`src/rtl/multicycle_mem_interface_pkg.sv`:
```
// +--------------------------------------------------------------------------+
// | multicycle_mem_interface_pkg                                             |
// | Shared memory access format encodings and interface FSM state type.      |
// | Rev 1.0 - initial release                                                |
// +--------------------------------------------------------------------------+
`default_nettype none

package multicycle_mem_interface_pkg;

  // RISC-V funct3 load/store width encodings
  localparam logic [2:0] MEM_FMT_B  = 3'b000;
  localparam logic [2:0] MEM_FMT_H  = 3'b001;
  localparam logic [2:0] MEM_FMT_W  = 3'b010;
  localparam logic [2:0] MEM_FMT_BU = 3'b100;
  localparam logic [2:0] MEM_FMT_HU = 3'b101;

  typedef enum logic [1:0] {
    IDLE = 2'd0,
    BUS  = 2'd1,
    RESP = 2'd2
  } mem_state_e;

endpackage

`default_nettype wire

```
`src/rtl/multicycle_mem_interface_data_align.sv`:
```
// +--------------------------------------------------------------------------+
// | mem_data_align                                                           |
// | Byte lanes, store replication, load shift/extension, access legality.    |
// | Rev 1.0 - initial release                                                |
// +--------------------------------------------------------------------------+
`default_nettype none

module mem_data_align
  import multicycle_mem_interface_pkg::*;
(
  input  logic [2:0]  req_format,
  input  logic [1:0]  req_offset,
  input  logic        req_write,
  input  logic [31:0] req_write_data,
  output logic [3:0]  byte_enable,
  output logic [31:0] write_data,
  output logic        access_error,
  input  logic [2:0]  load_format,
  input  logic [1:0]  load_offset,
  input  logic [31:0] load_word,
  output logic [31:0] load_data
);

  logic [31:0] load_shifted;

  always_comb begin
    byte_enable  = 4'b0000;
    write_data   = req_write_data;
    access_error = 1'b0;
    case (req_format)
      MEM_FMT_B, MEM_FMT_BU: begin
        byte_enable  = 4'b0001 << req_offset;
        write_data   = {4{req_write_data[7:0]}};
        access_error = req_write && (req_format == MEM_FMT_BU);
      end
      MEM_FMT_H, MEM_FMT_HU: begin
        byte_enable  = 4'b0011 << req_offset;
        write_data   = {2{req_write_data[15:0]}};
        access_error = req_offset[0] || (req_write && (req_format == MEM_FMT_HU));
      end
      MEM_FMT_W: begin
        byte_enable  = 4'b1111;
        access_error = (req_offset != 2'b00);
      end
      default: access_error = 1'b1;
    endcase
  end

  // Addressed lane moves down to bit 0 before extension
  always_comb begin
    load_shifted = load_word >> {load_offset, 3'b000};
    case (load_format)
      MEM_FMT_B:  load_data = {{24{load_shifted[7]}}, load_shifted[7:0]};
      MEM_FMT_BU: load_data = {24'd0, load_shifted[7:0]};
      MEM_FMT_H:  load_data = {{16{load_shifted[15]}}, load_shifted[15:0]};
      MEM_FMT_HU: load_data = {16'd0, load_shifted[15:0]};
      default:    load_data = load_shifted;
    endcase
  end

endmodule

`default_nettype wire

```
`src/rtl/multicycle_mem_interface.sv`:
```
// +--------------------------------------------------------------------------+
// | multicycle_mem_interface                                                 |
// | Core memory port to bus bridge; optional bus timeout: MEM_IF_TIMEOUT_EN. |
// | Rev 1.0 - initial release                                                |
// +--------------------------------------------------------------------------+
`default_nettype none

module multicycle_mem_interface
  import multicycle_mem_interface_pkg::*;
#(
  parameter int TIMEOUT_CYCLES = 16
) (
  input  logic        clock,
  input  logic        reset,
  input  logic        req_valid,
  output logic        req_ready,
  input  logic        req_write,
  input  logic [2:0]  req_format,
  input  logic [31:0] req_address,
  input  logic [31:0] req_write_data,
  output logic        resp_valid,
  output logic [31:0] resp_read_data,
  output logic        resp_error,
  output logic [31:0] bus_address,
  input  logic [31:0] bus_read_data,
  output logic [31:0] bus_write_data,
  output logic [3:0]  bus_byte_enable,
  output logic        bus_read_enable,
  output logic        bus_write_enable,
  input  logic        bus_ack
);

  if (TIMEOUT_CYCLES < 2) begin : g_timeout_check
    $error("TIMEOUT_CYCLES must be at least 2");
  end

  mem_state_e  state_q, state_d;
  logic [31:0] addr_q, addr_d;
  logic [31:0] wdata_q, wdata_d;
  logic [31:0] rdata_q, rdata_d;
  logic [3:0]  be_q, be_d;
  logic        write_q, write_d;
  logic [2:0]  fmt_q, fmt_d;
  logic [1:0]  off_q, off_d;
  logic        err_q, err_d;

  logic [3:0]  req_be;
  logic [31:0] req_wdata;
  logic        req_err;
  logic [31:0] load_data;

`ifdef MEM_IF_TIMEOUT_EN
  localparam int CNT_W = $clog2(TIMEOUT_CYCLES) + 1;
  logic [CNT_W-1:0] cnt_q, cnt_d;
`endif

  mem_data_align u_align (
    .req_format     (req_format),
    .req_offset     (req_address[1:0]),
    .req_write      (req_write),
    .req_write_data (req_write_data),
    .byte_enable    (req_be),
    .write_data     (req_wdata),
    .access_error   (req_err),
    .load_format    (fmt_q),
    .load_offset    (off_q),
    .load_word      (bus_read_data),
    .load_data      (load_data)
  );

  // Response fields default to zero so they are only non-zero during RESP
  always_comb begin
    state_d = state_q;
    addr_d  = addr_q;
    wdata_d = wdata_q;
    be_d    = be_q;
    write_d = write_q;
    fmt_d   = fmt_q;
    off_d   = off_q;
    rdata_d = 32'd0;
    err_d   = 1'b0;
`ifdef MEM_IF_TIMEOUT_EN
    cnt_d   = cnt_q;
`endif
    case (state_q)
      IDLE: begin
        if (req_valid) begin
          if (req_err) begin
            state_d = RESP;
            err_d   = 1'b1;
          end else begin
            state_d = BUS;
            addr_d  = {req_address[31:2], 2'b00};
            wdata_d = req_wdata;
            be_d    = req_be;
            write_d = req_write;
            fmt_d   = req_format;
            off_d   = req_address[1:0];
`ifdef MEM_IF_TIMEOUT_EN
            cnt_d   = '0;
`endif
          end
        end
      end
      BUS: begin
        if (bus_ack) begin
          state_d = RESP;
          rdata_d = write_q ? 32'd0 : load_data;
        end
`ifdef MEM_IF_TIMEOUT_EN
        else if (cnt_q == CNT_W'(TIMEOUT_CYCLES - 1)) begin
          state_d = RESP;
          err_d   = 1'b1;
        end else begin
          cnt_d = cnt_q + CNT_W'(1);
        end
`endif
      end
      RESP:    state_d = IDLE;
      default: state_d = IDLE;
    endcase
  end

  always_ff @(posedge clock) begin
    if (reset) begin
      state_q <= IDLE;
      addr_q  <= 32'd0;
      wdata_q <= 32'd0;
      rdata_q <= 32'd0;
      be_q    <= 4'd0;
      write_q <= 1'b0;
      fmt_q   <= 3'd0;
      off_q   <= 2'd0;
      err_q   <= 1'b0;
`ifdef MEM_IF_TIMEOUT_EN
      cnt_q   <= '0;
`endif
    end else begin
      state_q <= state_d;
      addr_q  <= addr_d;
      wdata_q <= wdata_d;
      rdata_q <= rdata_d;
      be_q    <= be_d;
      write_q <= write_d;
      fmt_q   <= fmt_d;
      off_q   <= off_d;
      err_q   <= err_d;
`ifdef MEM_IF_TIMEOUT_EN
      cnt_q   <= cnt_d;
`endif
    end
  end

  assign req_ready        = (state_q == IDLE);
  assign resp_valid       = (state_q == RESP);
  assign resp_read_data   = rdata_q;
  assign resp_error       = err_q;
  assign bus_address      = addr_q;
  assign bus_write_data   = wdata_q;
  assign bus_byte_enable  = be_q;
  assign bus_read_enable  = (state_q == BUS) && !write_q;
  assign bus_write_enable = (state_q == BUS) && write_q;

endmodule

`default_nettype wire

```
`config.mk`:
```
export PLATFORM = asap7
export DESIGN_NAME = multicycle_mem_interface
export DESIGN_NICKNAME = d
export VERILOG_FILES = /design/src/rtl/multicycle_mem_interface_pkg.sv /design/src/rtl/multicycle_mem_interface_data_align.sv /design/src/rtl/multicycle_mem_interface.sv
export SDC_FILE = /design/constraint.sdc
export NUM_CORES = 1
export LEC_CHECK = 0
export BUFFER_PORTS_ARGS = -buffer_cell BUFx2_ASAP7_75t_R
export CORE_UTILIZATION = 35
export CORNER = WC
export DETAILED_ROUTE_END_ITERATION = 6
export GPL_ROUTABILITY_DRIVEN = 0
export PLACE_DENSITY = 0.71
export SYNTH_ARGS = -nofsm -noshare
export SYNTH_HDL_FRONTEND = slang
export SYNTH_SLANG_ARGS = --single-unit
```
`constraint.sdc`:
```
# times in ps, capacitances in fF
create_clock -name clock -period 1070 [get_ports clock]
set_input_delay 53.5 -clock clock [delete_from_list [all_inputs] [get_ports clock]]
set_output_delay 53.5 -clock clock [all_outputs]
set_load 10 [all_outputs]
```
==> results of run 1 <==
==> layout by cell type (no fill, tap or decap), drive strengths merged, types with 2 or more instances in the layout <==
cell type  instances
AOI22              4
NOR2               6
AOI211             4
CKINVDC            3
OA21              25
BUF              227
AND3              18
AO22              11
NAND2             14
OR5                3
INV              116
OR3               15
AOI21              4
OA211             78
DFFHQN           107
OR2               57
AND2              53
TIELO              2
AO21              40
==> worst reg2reg max path: stages, from the launching register on <==
cell and delay (ps):
DFFHQNx1 167, INVx1 99, OA211x2 96, OR5x1 108
NAND2x2 71, OA21x2 56
==> synthesized netlist by cell type <==
cell      instances  area share
AND4x1            1      0.0013
NAND2x1          13       0.014
OR4x1             1      0.0013
OA211x2          78        0.11
AND3x1           18       0.019
NOR2x1            6      0.0065
OA21x2           25       0.032
BUFx6f           17       0.031
AOI21x1           4      0.0058
AO22x1           11       0.018
BUFx3            55       0.060
OR3x1            15       0.016
AO21x2            1      0.0013
AO221x1           1      0.0018
OR2x2            57       0.062
TIELOx1           1     0.00054
BUFx4f            1      0.0014
AOI211x1          4      0.0087
AND2x2           53       0.057
OAI21x1           1      0.0014
NAND3x1           1      0.0020
OR5x1             3      0.0043
BUFx12f           1      0.0032
DFFHQNx1        107        0.39
INVx1           116       0.063
AO21x1           39       0.042
BUFx2            43       0.039
AOI22x1           4      0.0072
NAND2x2           1      0.0018
==> registers in the layout, indices dropped and copies added, names as in the netlist <==
signal and count:
bus_write_data 32, resp_read_data 32, bus_address 30, bus_byte_enable 4, fmt_q 3, off_q 2, state_q 2, resp_error 1
write_q 1
==> layout make-up <==
type	instances	area (um^2)	area share
repair buffers	214	15.6	0.170
clock buffers	13	1.84	0.0200
well taps	110	3.21	0.0350
inverters	116	5.09	0.0555
multi-input cells	337	33.7	0.367
clock inverters	3	0.991	0.0108
tie cells	2	0.0875	0.000954
flip-flops and latches	107	31.2	0.340
==> layer usage <==
layer	global-route usage	part of all wire	vias up
M7	0	0	-
M6	0	0	0
M5	0.0316	0.053	0
M4	0.0435	0.14	101
M3	0.121	0.41	356
M2	0.161	0.40	2808
M1	-	-	2333
==> logic make-up (layout without fill, tap and decap cells) <==
kind of cell	count (synthesis)	after routing	synth area share
other cells	1	2	0.000542
simple gates	169	169	0.186
buf+inv	233	346	0.197
compound gates	168	168	0.231
flops	107	107	0.386
==> power by group <==
group	switching (uW)	leakage (uW)	internal, uW
logic	35.8	0.890	23.1
clock network	32.6	0.0403	28.0
registers	2.70	0.281	99.9
==> stage by stage <==
step           hold slack [ps]  worst slack (ps)  utilization
6_report                  8.90               455        0.408
5_1_grt                  0.836               435        0.408
4_1_cts                   2.24               461        0.408
3_5_place_dp              85.8               457        0.394
3_3_place_gp              85.5               463        0.394
2_1_floorplan             82.5               600            -
==> worst max-delay path by stage <==
stage	from	endpoint
after floorplan	state_q[0]	resp_read_data[16]
after global routing	off_q[1]	resp_read_data[27]
after detailed placement	req_format[1]	bus_write_data[19]
after CTS	off_q[1]	resp_read_data[21]
final	off_q[1]	resp_read_data[27]
after global placement	req_format[1]	bus_write_data[19]
==> run_results.csv, run 1 <==
group,metric,value,unit
worst_setup_path,endpoint_kind,"flop",
timing,finClkSkew,6.25,ps
worst_setup_path,worstReg2RegEnd,"resp_read_data[27]",
worst_setup_path,r2r_slack,455,ps
finish,fin_cells,902,
placement,dp_hpwl,1.36,mm
worst_setup_path,reg2regPathDepth,5,
drt,wl_m2,704,um
drt,m3_length,736,um
clock_tree,clk_latency,98,ps
placement,dpl_cell_area,88.6,um^2
drt,drt_wl_total,1.78,mm
yosys,yosysUniqueCellTypes,29,
drt,drt_iter0_markers,182,
drt,firstDrtPassIters,3,
worst_setup_path,path_cells,"INVx1 > OA211x2 > OR5x1 > NAND2x2 > OA21x2",
drt,drtAntennaViolNets,0,
worst_setup_path,cp_data_arrival_time,693,ps
yosys,syn_area_per_cell,0.119,um^2
global_routing,grt_pass1_wl,2.72,mm
timing,max_freq,1630,MHz
pwr,leakagePower,1.21,uW
clock_tree,clkTransAtPathRegs,46,ps
global_routing,grt_pass1_vias,5334,
worst_setup_path,crit_path_max_fanout,18,
timing,timing.final.crit_share,0.575,
floorplan,ioPinCount,209,
worst_setup_path,slowest_stage,"DFFHQNx1",
drt,vias,5598,
global_routing,grt_use_total,0.0717,
finish,fin_nets,891,
drt,viasPerCell,6.21,
yosys,yosysSeqAreaShare,0.386,
floorplan,dieArea,296,um^2
worst_hold_path,worstHoldStart,"bus_ack",
finish,final_area,91.7,um^2
yosys,ys_ff_latch,107,
pwr,power_density,2440,nW/um^2
pwr,p_total,223,uW
clock_tree,post_cts_resized,0,
global_routing,grt_max_degree,58,
clock_tree,clock-sinks,107,
yosys,syn-instance-count,678,
worst_setup_path,critPathLaunchType,"flop",
floorplan,die-height,17.2,um
floorplan,num_rows,55,
timing,setup_viol,0,
worst_setup_path,cp_top_family,"simple AND/OR/NAND/NOR gates",
finish,syn2layout_area_growth,13.5,%
worst_hold_path,holdCritPathClass,"in2reg",
worst_setup_path,path_class,"reg2reg",
clock_tree,cts-buffers-inserted,9,
clock_tree,htreeDepth,3,
drt,wl_m4,240,um
clock_tree,cts_setup_buffers,0,
floorplan,die_x,17.2,um
timing,finalMaxSlewViolations,0,
timing,fin_setup_tns,0,ps
clock_tree,cts_tree,"done",
worst_setup_path,crit_required,1148,ps
worst_hold_path,hold_end,"state_q[1]",
placement,portBuffers,206,
timing,min_period,615,ps
yosys,syn_area,80.8,um^2
drt,wl_per_cell,1.97,um
timing,finalHoldViolations,0,
worst_setup_path,crit_buf_inv,1,
status,outcome,"complete, no violations",
global_routing,overflow,0,
worst_setup_path,reg2reg_from,"off_q[1]",
drt,drcViolationCount,0,
clock_tree,clock-root-buffer,"BUFx4",
timing,worst_pin_slew,256,ps
pwr,ir_drop,658,uV
timing,relSlewSlack,0.199,
finish,final_layout_size_suffix_gt1_frac,0.564,
worst_hold_path,hold_path_depth,3,
clock_tree,cts.path.max_buffers,2,
timing,rsz0062_at_grt,"false",
worst_setup_path,path_depth,5,
worst_setup_path,critPathMaxStageDelay,167,ps
clock_tree,cts_hold_buffers,2,
floorplan,core,225,um^2
finish,n_fill_cell,1132,
yosys,ys_warn_count,1,
floorplan,initial_core_util,0.360,
finish,antenna_cells,0,
placement,place_inst,882,
run,maxCapViolations,0,
Power figures use the tool's default switching activity.
==> run 2: changes to the inputs <==
Clock period 1070 ps to 570 ps, I/O delays scaled along.
==> run 2 against run 1 <==
  * Utilization is 1.8 points higher
  * Sequential power is 86% higher
  * Design area is 4.4% higher
  * Maximum frequency is 32% higher
  * Clock skew is 1.9 ps higher
  * Sequential cell count stayed put
  * Routed wire length is 3.4% higher
  * Final cell count is 6.5% higher
  * Sequential share of layout area is 1.4 points lower
  * Setup slack worse by 350 ps
  * Critical path type unchanged
  * Via count is 6.9% higher
  * Combinational power is 97% higher
==> run_results.csv, run 2 (same netlist as run 1, synthesis figures left out) <==
group,metric,value,unit
status,outcome,"complete, no violations",
floorplan,initial_core_util,0.360,
worst_hold_path,holdCritPathClass,"in2reg",
run,maxCapViolations,0,
finish,multi_input_area,33.7,um^2
placement,portBuffers,206,
global_routing,grt_pass1_wl,2.82,mm
timing,setup_viol,0,
worst_hold_path,hold_path_depth,4,
pwr,p_comb_frac,0.280,
clock_tree,cts_setup_buffers,0,
floorplan,ioPinCount,209,
drt,drcViolationCount,0,
global_routing,grt_max_degree,72,
clock_tree,cts_tree,"done",
timing,finalWorstSetupSlack,104,ps
pwr,pwr-share-clk,0.266,
finish,final_layout_size_suffix_gt1_frac,0.595,
worst_setup_path,crit_path_max_fanout,16,
clock_tree,cts-buffers-inserted,9,
timing,finalMaxSlewViolations,0,
floorplan,num_rows,55,
timing,whs,2.46,ps
pwr,pwr-share-seq,0.454,
timing,worst_pin_slew,237,ps
timing,max_freq,2150,MHz
pwr,p_sw_frac,0.328,
worst_setup_path,r2r_slack,104,ps
clock_tree,clkTransAtPathRegs,51,ps
drt,drtAntennaViolNets,0,
pwr,p_total,422,uW
pwr,power_density,4410,nW/um^2
worst_setup_path,cp_data_arrival_time,543,ps
finish,most-common-layout-cells,"269 x BUFx2, 115 x INVx1, 106 x DFFHQNx1, 78 x OA211x2, 57 x OR2x2",
pwr,leakagePower,1.27,uW
floorplan,core,225,um^2
drt,drt_wl_total,1.84,mm
clock_tree,htreeDepth,3,
finish,n_fill_cell,1135,
placement,dp_hpwl,1.37,mm
finish,layout_commonest_cell,"BUFx2",
floorplan,dieArea,296,um^2
timing,timing.final.crit_share,0.817,
timing,rsz0062_at_grt,"false",
timing,fin_setup_tns,0,ps
global_routing,grt_pass1_vias,5547,
pwr,ir_drop,1430,uV
timing,min_period,466,ps
clock_tree,clk_latency,100,ps
finish,fin_nets,950,
clock_tree,cts.path.max_buffers,2,
timing,finalHoldViolations,0,
global_routing,grt_use_total,0.0735,
drt,viasPerCell,6.23,
worst_setup_path,endpoint_kind,"flop",
clock_tree,post_cts_resized,0,
finish,seqCellArea,31.2,um^2
finish,antenna_cells,0,
worst_hold_path,worstHoldStart,"reset",
drt,wl_per_cell,1.91,um
timing,finClkSkew,8.12,ps
clock_tree,clock-root-buffer,"BUFx4",
worst_hold_path,hold_end,"bus_byte_enable[1]",
timing,relSlewSlack,0.259,
finish,syn2layout_area_growth,18.5,%
pwr,p_int,282,uW
floorplan,die_x,17.2,um
worst_setup_path,critPathLaunchType,"flop",
worst_setup_path,reg2regPathDepth,5,
worst_setup_path,worstReg2RegEnd,"resp_read_data[23]",
worst_setup_path,path_class,"reg2reg",
worst_setup_path,reg2reg_from,"off_q[0]",
drt,drt_iter0_markers,143,
global_routing,overflow,0,
drt,vias,5986,
placement,pre_cts_slack,112,ps
clock_tree,clock-sinks,107,
drt,firstDrtPassIters,3,
worst_setup_path,crit_required,648,ps
floorplan,die-height,17.2,um
pwr,switchingPower,138,uW
-- run 2: changes by cell type in the layout (fill, tap and decap cells not counted) --
cell,previous run,this run
BUFx10,2,1
CKINVDCx8,0,1
CKINVDCx6p67,1,0
CKINVDCx5p33,2,1
INVx6,0,1
INVx5,0,2
BUFx2,215,269
BUFx3,0,4
-- run 2: timing repair --
item	CTS	global route
endpoints found under the setup margin	0	0
hold buffers	34	22
hold endpoints to repair	42	22
-- run 2: worst max-delay path by stage --
stage                     startpoint                  to  slack, ps  depth (start not counted)
after floorplan           state_q[0]  resp_read_data[16]        100                          6
after global placement      off_q[0]  resp_read_data[28]        118                          5
after detailed placement    off_q[0]  resp_read_data[23]        112                          5
after CTS                   off_q[0]  resp_read_data[23]        103                          5
after global routing        off_q[0]  resp_read_data[23]         85                          5
final                       off_q[0]  resp_read_data[23]        104                          5
-- run 2: final cells by class --
cell class | instances | share of cell area
clock buffers | 11 | 0.0163
clock inverters | 5 | 0.0101
inverters | 116 | 0.0532
multi-input cells | 337 | 0.352
flip-flops and latches | 107 | 0.326
well taps | 110 | 0.0335
tie cells | 2 | 0.000914
repair buffers | 273 | 0.208
-- run 2: power groups by stage --
stage                     registers (uW)  logic (uW)  clock network (uW)
after detailed placement             199         113                   0
after global routing                 192         123                 119
after CTS                            192         117                 114
final                                192         118                 112
after global placement               199         113                   0
after floorplan                      199         102                   0
-- run 2: layer usage --
metal  vias to the layer above  GRT usage  wire, um
M5                           2     0.0271        90
M3                         400      0.129       787
M4                          96     0.0429       247
M6                           0          0         0
M7                           -          0         0
M1                        2451          -         -
M2                        3037      0.164       711
-- run 2: per-stage QoR --
step,instance area [um^2],utilization,std cells
CTS,94.1,0.419,939
floorplan,80.8,-,679
global route,95.7,0.426,961
global placement,89.1,0.397,889
finish,95.7,0.426,961
detailed placement,89.1,0.397,889
-- run 2: critical path, cell delays in order (launching register included) --
cell      delay, ps
DFFHQNx2        121
NAND2x1          29
OA211x2          62
OR5x1           107
NAND2x2          69
OA21x2           52
==> run 3: changes to the inputs <==
Settings changed: ABC_AREA set to 1, PLACE_DENSITY 0.71 to 0.72.
Clock period 570 ps to 420 ps, I/O delays scaled along.
==> run 3 against run 2 <==
  * Clock-buffer cell count increased by 1
  * Synthesized cell count increased by 6.2%
  * Critical path depth increased by 1
  * Combinational power increased by 75%
  * Critical endpoint is now resp_read_data[5]
  * Largest cell class unchanged
==> run_results.csv, run 3 <==
group,metric,value,unit
status,outcome,"complete, no violations",
yosys,synth-main-ff-cell,"DFFHQNx1",
timing,setup_viol,0,
global_routing,grt_use_total,0.0838,
timing,finalHoldViolations,0,
yosys,synth_area_leaders,"DFFHQNx1 36%, OAI21x1 13%, NOR2x2 10%, NOR2x1 8.7%, INVx1 7.3%",
timing,finClkSkew,10.7,ps
timing,min_period,403,ps
worst_setup_path,critPathLaunchType,"flop",
finish,n_fill_cell,1135,
drt,wl_per_cell,1.77,um
clock_tree,cts.path.max_buffers,2,
drt,top_layer,"M5",
timing,fin_setup_tns,0,ps
worst_setup_path,crit_path_max_fanout,32,
finish,layout_commonest_cell,"BUFx2",
drt,wl_m4,282,um
pwr,leakagePower,1.59,uW
worst_setup_path,path_class,"reg2reg",
global_routing,grt_pass1_wl,3.49,mm
drt,wl_m2,833,um
timing,worst_pin_slew,143,ps
placement,portBuffers,206,
drt,drt_iter0_markers,118,
worst_setup_path,cp_data_arrival_time,483,ps
clock_tree,cts_hold_buffers,194,
floorplan,core,247,um^2
drt,viasPerCell,5.91,
clock_tree,post_cts_resized,0,
finish,syn2layout_area_growth,39.1,%
worst_setup_path,crit_required,500,ps
drt,drt_wl_total,2.19,mm
clock_tree,clock-sinks,107,
yosys,syn_area_per_cell,0.121,um^2
timing,max_freq,2480,MHz
timing,timing.final.crit_share,0.959,
run,maxCapViolations,0,
worst_hold_path,holdCritPathClass,"in2reg",
finish,most-common-layout-cells,"416 x BUFx2, 143 x INVx1, 107 x DFFHQNx1, 98 x OAI21x1, 87 x NOR2x1",
yosys,ys_ff_latch,107,
clock_tree,clock-root-buffer,"BUFx4",
pwr,power_density,5110,nW/um^2
floorplan,ioPinCount,209,
finish,final_util,0.492,
floorplan,num_rows,58,
yosys,yosysMostFrequentCell,"INVx1",
floorplan,die_x,17.8,um
floorplan,initial_core_util,0.354,
drt,drtAntennaViolNets,0,
placement,dp_hpwl,1.51,mm
finish,fin_nets,1220,
global_routing,overflow,0,
clock_tree,cts_setup_buffers,0,
clock_tree,clkTransAtPathRegs,55,ps
yosys,async_flop_share,0,
finish,antenna_cells,0,
clock_tree,cts_tree,"done",
finish,final_layout_size_suffix_gt1_frac,0.499,
worst_setup_path,endpoint_kind,"flop",
yosys,synth_top_area_share,0.357,
clock_tree,cts-buffers-inserted,9,
floorplan,dieArea,317,um^2
clock_tree,htreeDepth,3,
yosys,synth_common_cells,"145 x INVx1, 107 x DFFHQNx1, 98 x OAI21x1",
drt,m3_length,1.02,mm
yosys,syn_area,87.4,um^2
drt,firstDrtPassIters,2,
drt,vias,7309,
timing,rsz0062_at_grt,"false",
global_routing,grt_max_degree,40,
yosys,yosysSeqAreaShare,0.357,
clock_tree,clk_latency,101,ps
yosys,yosys.area.top_type,"DFFHQNx1",
floorplan,die-height,17.8,um
global_routing,grt_pass1_vias,6994,
yosys,yosysUniqueCellTypes,23,
yosys,ys_warn_count,1,
yosys,syn-instance-count,720,
pwr,ir_drop,1710,uV
drt,drcViolationCount,0,
timing,finalMaxSlewViolations,0,
timing,relSlewSlack,0.553,
run 3: cell types whose count changed after synthesis, sizes merged, moves of 34 or more:
cell   previous run  this run
BUF             117        44
OAI21             1        98
AOI21             4        38
OR2              57         3
OA211            78         0
NOR2              6       147
run 3: final timing paths:
path / cells after the start / start / slack, ps / endpoint
max: 6 / state_q[1] / 17 / resp_read_data[5]
min: 5 / req_write_data[5] / 5 / bus_write_data[5]
max reg2reg: 6 / state_q[1] / 17 / resp_read_data[5]
min reg2reg: 3 / bus_byte_enable[2] / 99 / bus_byte_enable[2]
run 3: logic make-up (layout without fill, tap and decap cells):
kind of cell,after synthesis,count (layout),synth area share
AO/OA/AOI/OAI,192,192,0.252
buffers and inverters,189,589,0.116
flip-flops,107,107,0.357
other,1,2,0.000500
AND/OR/NAND/NOR,231,231,0.274
run 3: routing by layer:
layer / vias up / GRT usage
M4: 77 / 0.0420
M1: 2999 / -
M7: - / 0
M3: 457 / 0.160
M5: 0 / 0.0160
M6: 0 / 0
M2: 3776 / 0.192
run 3: cell type report:
class                           count  area, um^2  area share
Tie cell                            2      0.0875    0.000719
Timing Repair Buffer              428        31.7       0.261
Sequential cell                   107        31.2       0.257
Tap cell                          116        3.38      0.0278
Multi-Input combinational cell    423        46.0       0.378
Clock inverter                      4        1.11     0.00911
Inverter                          145        6.40      0.0526
Clock buffer                       12        1.68      0.0138
run 3: critical path, stage by stage (launching register included):
cell	delay [ps]
DFFHQNx1	90
BUFx2	46
INVx1	21
OR5x1	71
BUFx5	79
AOI21x1	34
BUFx2	34
run 3: through the flow:
step                setup slack (ps)  hold WS, ps  area (um^2)  power (uW)  cells
detailed placement              44.6         52.7          104         449   1021
finish                          17.0         4.86          122         622   1237
global placement                44.0         53.1          104         449   1021
floorplan                       30.3         12.3         87.5         412    721
CTS                             19.6       0.0717          121         623   1231
global route                    4.35        0.960          122         640   1237
run 3: where the power goes:
group / leakage (uW) / switching, uW / internal, uW / total, uW
registers: 0.279 / 4.42 / 254 / 259
logic: 1.27 / 130 / 75.1 / 206
clock network: 0.0401 / 89.5 / 67.3 / 157
